`config.mk`:
```
export PLATFORM = asap7
export DESIGN_NAME = shift_add_multiplier
export DESIGN_NICKNAME = d
export VERILOG_FILES = /design/src/rtl/shift_add_multiplier.sv
export SDC_FILE = /design/constraint.sdc
export NUM_CORES = 1
export LEC_CHECK = 0
export BUFFER_PORTS_ARGS = -buffer_cell BUFx2_ASAP7_75t_R
export CAP_MARGIN = 5
export CORE_ASPECT_RATIO = 1.5
export CORE_MARGIN = 1
export CORE_UTILIZATION = 47
export CORNER = TC
export CTS_CLUSTER_SIZE = 12
export DETAILED_ROUTE_END_ITERATION = 10
export PLACE_DENSITY = 0.67
export RECOVER_POWER = 25
export SYNTH_ARGS = -nofsm -noshare
export SYNTH_HDL_FRONTEND = slang
export SYNTH_SLANG_ARGS = --single-unit
```
`constraint.sdc`:
```
# times in ps, capacitances in fF
create_clock -name clk -period 380 [get_ports clk]
set_input_delay 0 -clock clk [delete_from_list [all_inputs] [get_ports clk]]
set_output_delay 0 -clock clk [all_outputs]
set_load 2 [all_outputs]
```
`src/rtl/shift_add_multiplier.sv`:
```
// ---------------------------------------------------------------------------
// shift_add_multiplier
//
// Sequential unsigned multiplier using the classic shift-and-add algorithm.
// One partial-product step is performed per clock, so a multiplication takes
// WIDTH CALC cycles plus one DONE cycle. The next start is accepted in the
// IDLE cycle that follows DONE.
//
// Ports
//   clk   : single clock, all state updates on the rising edge
//   rst   : synchronous active-high reset, overrides everything
//   start : request to begin a multiplication (sampled only in IDLE)
//   X     : multiplicand, unsigned, WIDTH bits
//   Y     : multiplier, unsigned, WIDTH bits
//   P     : registered product X*Y, 2*WIDTH bits, held until next result
//   busy  : high while the iteration loop is running (state CALC)
//   done  : one-cycle pulse marking P valid (state DONE)
// ---------------------------------------------------------------------------
module shift_add_multiplier #(
    parameter int WIDTH = 4
) (
    input  logic               clk,
    input  logic               rst,
    input  logic               start,
    input  logic [WIDTH-1:0]   X,
    input  logic [WIDTH-1:0]   Y,
    output logic [2*WIDTH-1:0] P,
    output logic               busy,
    output logic               done
);

    // Counter holds 0..WIDTH, so it needs ceil(log2(WIDTH+1)) bits.
    localparam int CNT_W = $clog2(WIDTH + 1);
    localparam logic [CNT_W-1:0] LAST_ITER = CNT_W'(WIDTH - 1);
    localparam logic [CNT_W-1:0] CNT_MAX   = CNT_W'(WIDTH);

    typedef enum logic [1:0] {
        IDLE = 2'd0,
        CALC = 2'd1,
        DONE = 2'd2
    } state_t;

    state_t state;
    state_t state_nxt;

    // a carries one extra bit for the carry out of the add.
    logic [WIDTH:0]     a;
    logic [WIDTH-1:0]   q;
    logic [WIDTH-1:0]   m;
    logic [CNT_W-1:0]   cnt;

    logic [WIDTH:0]     sum;
    logic [WIDTH:0]     a_shift;
    logic [WIDTH-1:0]   q_shift;
    logic               last_iter;

    // Counter increment that parks at WIDTH instead of wrapping.
    function automatic logic [CNT_W-1:0] sat_inc(input logic [CNT_W-1:0] v);
        if (v == CNT_MAX) begin
            return v;
        end
        return v + 1'b1;
    endfunction

    // One shift-add step: conditional add, then shift {C,A,Q} right by one.
    always_comb begin
        sum       = q[0] ? (a + {1'b0, m}) : a;
        a_shift   = {1'b0, sum[WIDTH:1]};
        q_shift   = {sum[0], q[WIDTH-1:1]};
        last_iter = (cnt == LAST_ITER);
    end

    // FSM: state register
    always_ff @(posedge clk) begin
        if (rst) begin
            state <= IDLE;
        end else begin
            state <= state_nxt;
        end
    end

    // FSM: next-state logic
    always_comb begin
        state_nxt = state;
        case (state)
            IDLE:    if (start) state_nxt = CALC;
            CALC:    if (last_iter) state_nxt = DONE;
            DONE:    state_nxt = IDLE;
            default: state_nxt = IDLE;
        endcase
    end

    // FSM: outputs
    always_comb begin
        busy = (state == CALC);
        done = (state == DONE);
    end

    // Datapath registers. Operands are captured only on the start edge, so
    // later changes on X/Y and extra start pulses cannot disturb a result.
    always_ff @(posedge clk) begin
        if (rst) begin
            a   <= '0;
            q   <= '0;
            m   <= '0;
            cnt <= '0;
            P   <= '0;
        end else begin
            case (state)
                IDLE: begin
                    if (start) begin
                        m   <= Y;
                        q   <= X;
                        a   <= '0;
                        cnt <= '0;
                    end
                end
                CALC: begin
                    a   <= a_shift;
                    q   <= q_shift;
                    cnt <= sat_inc(cnt);
                    // Result is taken from the post-shift values of the final step.
                    if (last_iter) begin
                        P <= {a_shift[WIDTH-1:0], q_shift};
                    end
                end
                default: begin
                end
            endcase
        end
    end

endmodule
```
==> impl_metrics.py, run 1 <==
metrics = {
    "synth": {
        "synthesis.area_um2": 19.25,
        "synth_comb_area_leader": "compound AO/OA/AOI/OAI gates",
        "synth_area_leaders": "DFFHQNx1 (38%), OA211x2 (12%), NAND2x1 (7.3%)",
        "syn_nets": 168,
        "synthCells": 156,
        "synth_top_area_share": 0.3788,
        "syn_avg_cell_area_um2": 0.1234,
        "synth_warnings": 1,
        "synth_compound_area_frac": 0.2470,
        "yosys.area.top_type": "DFFHQNx1",
        "synth_simple_gate_area_frac": 0.2371,
        "synth.yosys.seq_area_share": 0.3788,
        "synth_adder_area_share": 0.02500,
        "ys_ff_latch": 25,
        "synthXorXnorAreaFrac": 0.01667,
        "synth.distinct_cells": 28,
    },
    "final_layout": {
        "area_growth_pct": 18.63,
        "layout-drive-gt1-share": 0.4293,
        "stdcell_count": 240,
        "diodes": 0,
        "final_net_count": 197,
    },
    "run": {
        "maxCapViolations": 0,
    },
    "detailed_routing": {
        "drt_wl_total_um": 347,
        "drt-wirelength-per-cell_um": 1.446,
        "vias_per_cell": 6.008,
        "drc": 0,
        "vias": 1442,
        "m4_length_um": 28,
        "ant_nets": 0,
        "wl_m2_um": 121,
        "drtPass1Iterations": 2,
        "dr.first_iter.drc_count": 47,
        "wl_m3_um": 189,
    },
    "cts": {
        "ctsHoldBuffers": 13,
        "ctsHtreeMaxLevel": 1,
        "cts_tree": "built",
        "clk_pin_slew_ps": 43,
        "clk_path_buf_depth": 2,
        "cts_buffers": 3,
        "post-cts-setup-buffer-count": 0,
        "cts_resized": 0,
        "cts_sinks": 25,
        "cts-root-buf": "BUFx2",
        "insertion_delay_ps": 49,
    },
    "setup_path": {
        "worstPathRequired_ps": 380,
        "crit_arrival_ps": 276,
        "crit_path_end_kind": "primary output",
        "cp_max_fo": 10,
        "crit_path_start_kind": "register",
        "setup.worst_path.class": "reg2out",
    },
    "power": {
        "p_leak_nw": 19.98,
        "power_mw": 0.1426,
        "irDropWorstVdd_mv": 2.483,
        "powerDensity_nw_per_um2": 6246,
    },
    "timing": {
        "fin_crit_sh": 0.7258,
        "hold_viol": 0,
        "worst_pin_slew_ps": 122.1,
        "drv_slew": 0,
        "tns_ps": 0,
        "rsz0062_at_grt": "false",
        "setup_viol": 0,
        "period_minus_slack_ps": 275.8,
        "max_clock_freq_mhz": 3626,
        "slew_headroom": 0.6184,
        "fin_worst_skew_ps": 4.971,
    },
    "floorplan": {
        "die_w_um": 7.224,
        "die_y_um": 9.836,
        "die_area_um2": 71.06,
        "start_util": 0.4911,
        "rows": 28,
        "ios": 21,
        "coreArea_um2": 39.19,
    },
    "grt": {
        "overflow": 0,
        "grt_pass1_wl_um": 581,
        "grt_pass1_vias": 1374,
        "gr-usage-all-layers": 0.06239,
        "grt_max_degree": 23,
    },
    "placed_design": {
        "portBuffers": 20,
        "place_congestion": 0.5051,
        "dp_hpwl_um": 258.2,
        "dp_cells": 223,
    },
    "status": {
        "status": "completed",
    },
    "worst_hold_path": {
        "hold_class": "in2reg",
    },
}
-- power breakdown --
part	total, mW	switching, mW	internal, mW
clock network	0.0336	0.0228	0.0108
registers	0.0858	0.00480	0.0810
logic	0.0232	0.0110	0.0122
-- synth_stat cells --
| cell type | instances |
|---|---|
| AND4x1 | 1 |
| OA21x2 | 6 |
| BUFx3 | 1 |
| AND5x1 | 1 |
| OR5x1 | 2 |
| OAI21x1 | 3 |
| AND2x2 | 7 |
| INVx1 | 25 |
| FAx1 | 1 |
| DFFHQNx1 | 25 |
| BUFx6f | 1 |
| MAJx2 | 1 |
| OA211x2 | 19 |
| AND3x1 | 8 |
| AO221x2 | 2 |
| AO32x1 | 2 |
| MAJx3 | 1 |
| XNOR2x2 | 2 |
| NOR3x1 | 1 |
| OA222x2 | 1 |
| BUFx2 | 7 |
| AOI21x1 | 2 |
| OR3x1 | 3 |
| OR2x2 | 3 |
| NAND2x1 | 16 |
| AO21x1 | 7 |
| OR4x1 | 1 |
| NOR2x1 | 7 |
-- worst max-delay path: stages (launching register included) --
cell and delay, ps:
DFFHQNx1 74, INVx1 39, NAND2x1 42, INVx1 36, BUFx2 33
-- per-stage QoR --
step,hold WS (ps),area [um^2],util,worst slack (ps)
after floorplan,19.40,19.25,-,129.2
after global placement,27.49,21.59,0.5510,115.7
after detailed placement,28.16,21.59,0.5510,110.6
after CTS,1.123,22.83,0.5826,107.6
after global routing,3.270,22.83,0.5826,94.81
final,1.184,22.83,0.5826,104.2
-- sequential cells by signal (all words and copies together) (netlist names) --
| register | flops |
|---|---|
| P | 8 |
| cnt | 3 |
| m | 4 |
| q | 4 |
| a | 4 |
| state | 2 |
-- cell usage in the layout, fill, tap and decap left out, drive strengths merged, types with 2 or more instances in the layout --
| cell | count |
|---|---|
| OAI21 | 3 |
| OA21 | 6 |
| AO21 | 7 |
| INV | 25 |
| OR2 | 3 |
| AO32 | 2 |
| BUF | 37 |
| NOR2 | 7 |
| DFFHQN | 25 |
| NAND2 | 16 |
| AND2 | 7 |
| OR5 | 2 |
| XNOR2 | 2 |
| AO221 | 2 |
| MAJ | 2 |
| AOI21 | 2 |
| OA211 | 19 |
| AND3 | 8 |
| OR3 | 3 |
-- logic make-up after synthesis --
| kind of cell | count (synthesis) |
|---|---|
| buffers and inverters | 34 |
| adder cells (fa/ha/maj) | 3 |
| flip-flops | 25 |
| AO/OA/AOI/OAI | 42 |
| AND/OR/NAND/NOR | 50 |
| XOR/XNOR | 2 |
-- cell type report --
| type | instances | area [um^2] |
|---|---|---|
| fillers | 226 | 16.36 |
| multi-input cells | 97 | 10.12 |
| flip-flops and latches | 25 | 7.290 |
| repair buffers | 33 | 2.406 |
| well taps | 56 | 1.633 |
| inverters | 25 | 1.094 |
| clock buffers | 4 | 0.2916 |
-- metal layers --
metal	share of wire	global-route usage
M2	0.35	0.1234
M7	0	0
M6	0	0
M4	0.081	0.01801
M3	0.54	0.1422
M5	0.023	0.01486
-- path summary, 6_finish.rpt --
path / cells after the start / to / slack (ps) / startpoint
worst max-delay path: 4 / busy / 104 / state[0]
worst min-delay path: 4 / a[3] / 1 / rst
worst max register to register: 4 / a[1] / 107 / state[1]
worst min register to register: 2 / P[2] / 74 / P[2]
Power figures use the tool's default switching activity.
==> run 2, diff against run 1 <==
- PLACE_DENSITY: 0.67 -> 0.7
- clock period: 380 -> 230 ps (I/O delays scaled with it)
==> run 2 against run 1 <==
  * The run now ends with negative setup slack unresolved
  * First-iteration DRC count increased by 17%
  * Final area up 15%
  * Worst setup slack got worse by 130 ps
  * Register-to-register slack lost 130 ps
  * Flip-flop and latch count stayed put
  * Largest power group unchanged
  * Die area unchanged
==> impl_metrics.py, run 2 (synthesis gave the netlist of run 1 again) <==
metrics = {
    "final_layout": {
        "final_common_cell": "BUFx2",
        "largest_register": "P",
        "layout-drive-gt1-share": 0.5430,
        "largest_reg_flops": 8,
        "fillers": 225,
        "final-seq-area_um2": 7.305,
        "diodes": 0,
        "area_growth_pct": 36.89,
        "mostFrequentLayoutCells": "BUFx2 (38), BUFx3 (33), DFFHQNx1 (24)",
        "multi_input_area_um2": 10.12,
        "final_net_count": 234,
        "final_area_um2": 26.35,
    },
    "timing": {
        "drv_slew": 0,
        "slew_headroom": 0.7456,
        "fin_worst_skew_ps": 4.860,
        "worst_pin_slew_ps": 81.41,
        "period_minus_slack_ps": 252.4,
        "setup_viol": 7,
        "max_clock_freq_mhz": 3962,
        "hold_viol": 0,
        "setup_ws_ps": -22.42,
        "holdWs_ps": 4.568,
        "fin_crit_sh": 1.097,
        "rsz0062_at_grt": "true",
    },
    "placed_design": {
        "dp_slack_ps": -25.67,
        "portBuffers": 20,
        "dp_hpwl_um": 305,
        "place_congestion": 0.5062,
        "placed_cell_area_um2": 24.00,
    },
    "cts": {
        "insertion_delay_ps": 51,
        "ctsHtreeMaxLevel": 1,
        "cts-root-buf": "BUFx2",
        "clk_pin_slew_ps": 44,
        "cts_sinks": 25,
        "cts_buffers": 3,
        "cts_tree": "built",
        "clk_path_buf_depth": 2,
    },
    "power": {
        "p_leak_nw": 26.71,
        "p_seq_frac": 0.521,
        "p_switching_mw": 0.06933,
        "irDropWorstVdd_mv": 5.430,
        "intPower_mw": 0.1968,
        "combPwrFrac": 0.211,
        "p_clk_frac": 0.268,
        "p_sw_frac": 0.2605,
        "power_mw": 0.2662,
        "powerDensity_nw_per_um2": 10100,
    },
    "floorplan": {
        "ios": 21,
        "start_util": 0.4911,
        "die_y_um": 9.836,
        "rows": 28,
        "coreArea_um2": 39.19,
        "die_area_um2": 71.06,
        "die_w_um": 7.224,
    },
    "detailed_routing": {
        "m4_length_um": 28,
        "dr.first_iter.drc_count": 55,
        "drc": 0,
        "vias_per_cell": 5.704,
        "wl_m3_um": 229,
        "wl_m2_um": 123,
        "drt_wl_total_um": 401,
        "drtPass1Iterations": 3,
        "drt-wirelength-per-cell_um": 1.448,
        "vias": 1580,
        "ant_nets": 0,
    },
    "setup_path": {
        "cp_max_fo": 3,
        "path_cells": "BUFx3, OA222x2, OR5x1, BUFx3, OAI21x1, AO221x2",
        "critical-path-max-stage-delay_ps": 66,
        "r2r_end": "a[2]",
        "crit_path_end_kind": "register",
        "cp_common_cell": "BUFx3",
        "crit_start": "a[1]",
        "worstPathRequired_ps": 270,
        "crit_path_start_kind": "register",
        "crit_arrival_ps": 292,
        "crit_slowest_cell": "DFFHQNx1",
        "regToRegStartpoint": "a[1]",
        "endpoint": "a[2]",
        "setup.worst_path.class": "reg2reg",
        "rrSetupSlack_ps": -22,
        "r2r.worst_path.cells": 6,
    },
    "grt": {
        "use_m3": 0.1691,
        "grt_max_degree": 15,
        "use_m2": 0.1305,
        "grt_busiest_layer": "M3",
        "grt_pass1_wl_um": 661,
        "gr-usage-all-layers": 0.07223,
        "grt_pass1_vias": 1595,
        "overflow": 0,
        "grt_use_m4": 0.01741,
    },
    "status": {
        "violations": "negative setup slack",
        "status": "complete, but fails checks",
    },
    "run": {
        "maxCapViolations": 0,
    },
    "worst_hold_path": {
        "hold_class": "in2reg",
    },
}
-- run 2: cell count changes in the layout (fill, tap and decap cells not counted), sizes merged --
cell | before | now
BUF | 37 | 74
-- run 2: how the worst min path moves through the flow --
stage	start	end	slack [ps]	depth (start not counted)
2_1_floorplan	Y[0]	m[0]	19	1
3_3_place_gp	rst	a[3]	26	2
3_5_place_dp	rst	a[3]	26	2
4_1_cts	X[3]	q[3]	4	4
5_1_grt	X[3]	q[3]	3	4
6_report	X[3]	q[3]	5	4
-- run 2: area by class of cell --
class	instances	area share
flip-flops and latches	25	0.2773
multi-input cells	97	0.3841
well taps	56	0.06198
clock buffers	4	0.01605
inverters	25	0.04317
repair buffers	70	0.2175
-- run 2: through the flow --
stage	util	setup TNS (ps)	cells
4_1_cts	0.6693	-97.80	276
2_1_floorplan	-	-59.53	156
3_3_place_gp	0.6124	-80.32	249
6_report	0.6722	-88.21	277
3_5_place_dp	0.6124	-103.8	249
5_1_grt	0.6722	-138.7	277
-- run 2: layer usage --
layer | up-vias | share of wire
M1 | 660 | -
M2 | 829 | 0.31
M3 | 73 | 0.57
M4 | 18 | 0.070
M5 | 0 | 0.047
M6 | 0 | 0
M7 | - | 0
-- run 2: power groups by stage --
stage	Clock (mW)	Sequential (mW)	Combinational, mW
floorplan	0	0.145	0.0321
global placement	0	0.145	0.0482
detailed placement	0	0.145	0.0489
CTS	0.0725	0.139	0.0558
global route	0.0748	0.139	0.0585
finish	0.0714	0.139	0.0561
-- run 2: critical path: cells and delay by family (launching register included) --
kind / cells / cell delay, ps
DFF: 1 / 66
buffers and inverters: 2 / 48
AOI/OAI and AO/OA: 3 / 73
and+or+nand+nor: 1 / 53
-- run 2: repair_timing --
action,CTS,global route
endpoints found under the setup margin,8,16
pin swaps,6,3
gates resized for setup,1,2
hold buffers,15,0
endpoints found under the hold margin,12,0
setup buffers,8,1
==> run 3, diff against run 2 <==
==> constraint.sdc (replaced) <==
# times in ps, capacitances in fF
create_clock -name clk -period 230 [get_ports clk]
set_input_delay 46 -clock clk [delete_from_list [all_inputs] [get_ports clk]]
set_output_delay 46 -clock clk [all_outputs]
set_load 2 [all_outputs]
==> run 3 against run 2 <==
  * Utilization fell by 2.7 points
  * Clock power rose by 37%
  * Wire length fell by 0.25%
  * The flow still finishes with violations (negative setup slack)
  * Flip-flop and latch count did not move
  * Power rose by 8.4%
  * Via count fell by 3.4%
  * Worst hold slack improved by 14 ps
  * Non-clock buffer count fell by 17
  * Highest routed layer unchanged
==> impl_metrics.py, run 3 (synthesis gave the netlist of run 1 again) <==
metrics = {
    "status": {
        "status": "complete, but fails checks",
        "violations": "negative setup slack",
    },
    "timing": {
        "hold_viol": 0,
        "slew_headroom": 0.8302,
        "fin_worst_skew_ps": 5.372,
        "period_minus_slack_ps": 253.7,
        "rsz0062_at_grt": "true",
        "worst_pin_slew_ps": 54.32,
        "drv_slew": 0,
        "max_clock_freq_mhz": 3942,
        "fin_crit_sh": 1.103,
        "setup_ws_ps": -23.67,
        "setup_viol": 8,
    },
    "power": {
        "powerDensity_nw_per_um2": 11400,
        "irDropWorstVdd_mv": 7.225,
        "p_leak_nw": 25.45,
        "power_mw": 0.2884,
    },
    "cts": {
        "clk_path_buf_depth": 2,
        "cts-root-buf": "BUFx2",
        "cts_buffers": 3,
        "insertion_delay_ps": 52,
        "ctsHoldBuffers": 0,
        "cts_sinks": 25,
        "cts_tree": "built",
        "clk_pin_slew_ps": 46,
        "ctsHtreeMaxLevel": 1,
    },
    "setup_path": {
        "r2r.worst_path.cells": 6,
        "crit_slowest_cell": "DFFHQNx1",
        "path_cells": "INVx2, FAx1, XNOR2x2, OR3x1, AO21x1, OA211x2",
        "cp_max_fo": 4,
        "setup.worst_path.class": "reg2reg",
        "critical-path-max-stage-delay_ps": 72,
        "cp_num_buf_inv": 1,
        "worstPathRequired_ps": 282,
        "crit_arrival_ps": 306,
        "crit_path_start_kind": "register",
        "crit_path_end_kind": "register",
        "critical-path-top-delay-family": "flip-flops",
        "cp.depth": 6,
    },
    "worst_hold_path": {
        "min_path_cells": 2,
        "hold_class": "in2reg",
    },
    "floorplan": {
        "coreArea_um2": 39.19,
        "die_area_um2": 71.06,
        "start_util": 0.4911,
        "die_w_um": 7.224,
        "ios": 21,
        "die_y_um": 9.836,
        "rows": 28,
    },
    "final_layout": {
        "mostFrequentLayoutCells": "BUFx3 (33), DFFHQNx1 (24), INVx1 (22), BUFx2 (22), OA211x2 (19)",
        "layout-drive-gt1-share": 0.5098,
        "stdcell_count": 260,
        "final_area_um2": 25.30,
        "largest_register": "P",
        "fillers": 222,
        "final_common_cell": "BUFx3",
        "largest_reg_flops": 8,
        "diodes": 0,
        "area_growth_pct": 31.44,
        "final_net_count": 217,
        "final_util": 0.6455,
    },
    "run": {
        "maxCapViolations": 0,
    },
    "placed_design": {
        "dp_cells": 247,
        "dp_hpwl_um": 307.8,
        "portBuffers": 20,
        "dp_slack_ps": -28.14,
        "placed_cell_area_um2": 23.71,
        "place_congestion": 0.4989,
    },
    "grt": {
        "overflow": 0,
        "gr-usage-all-layers": 0.07114,
        "grt_pass1_wl_um": 651,
        "grt_pass1_vias": 1521,
        "grt_max_degree": 16,
    },
    "detailed_routing": {
        "vias_per_cell": 5.873,
        "drtPass1Iterations": 2,
        "drt-wirelength-per-cell_um": 1.538,
        "ant_nets": 0,
        "drc": 0,
        "dr.first_iter.drc_count": 40,
        "vias": 1527,
        "drt_wl_total_um": 400,
    },
}
run 3: what timing repair did:
item	in CTS	in global routing
setup endpoints to repair	9	9
setup buffers	4	6
endpoints found under the hold margin	0	0
cloned	0	0
resized for setup	4	3
pin swaps	3	0
run 3: metrics by stage:
stage | TNS (ps) | hold slack (ps)
5_1_grt | -155.7 | 15.56
3_3_place_gp | -79.13 | 75.76
2_1_floorplan | -59.53 | 65.40
6_report | -112.3 | 18.32
3_5_place_dp | -112.0 | 76.05
4_1_cts | -119.6 | 17.90
run 3: final cells by class:
type,instances,area [um^2],area share
clock buffer,4,0.6561,0.02594
inverter,25,1.152,0.04553
multi-input combinational,97,10.13,0.4006
sequential,25,7.305,0.2888
tap,56,1.633,0.06455
timing repair buffer,53,4.418,0.1746
run 3: final timing paths:
check                           slack [ps]    to  startpoint
worst min register to register          75  P[7]        P[7]
worst max register to register         -24  P[5]        a[1]
worst max-delay path                   -24  P[5]        a[1]
worst min-delay path                    18  m[0]        Y[0]
run 3: report_power, final:
| group | leakage (nW) | total, mW | internal [mW] | switching [mW] |
|---|---|---|---|---|
| Sequential | 5.60 | 0.139 | 0.134 | 0.00501 |
| Clock | 0.921 | 0.0979 | 0.0566 | 0.0413 |
| Combinational | 18.9 | 0.0518 | 0.0278 | 0.0239 |
run 3: worst reg2reg max path, stage delays in order, from the launching register on:
cell and delay, ps:
DFFHQNx1 72, INVx2 15, FAx1 33, XNOR2x2 46, OR3x1 33, AO21x1 21, OA211x2 34
run 3: metal layers:
metal | up-vias | track usage | wire [um]
M6 | 0 | 0 | 0
M5 | 0 | 0.02171 | 12
M2 | 802 | 0.1242 | 122
M1 | 626 | - | -
M4 | 13 | 0.01741 | 29
M3 | 86 | 0.1738 | 236
M7 | - | 0 | 0
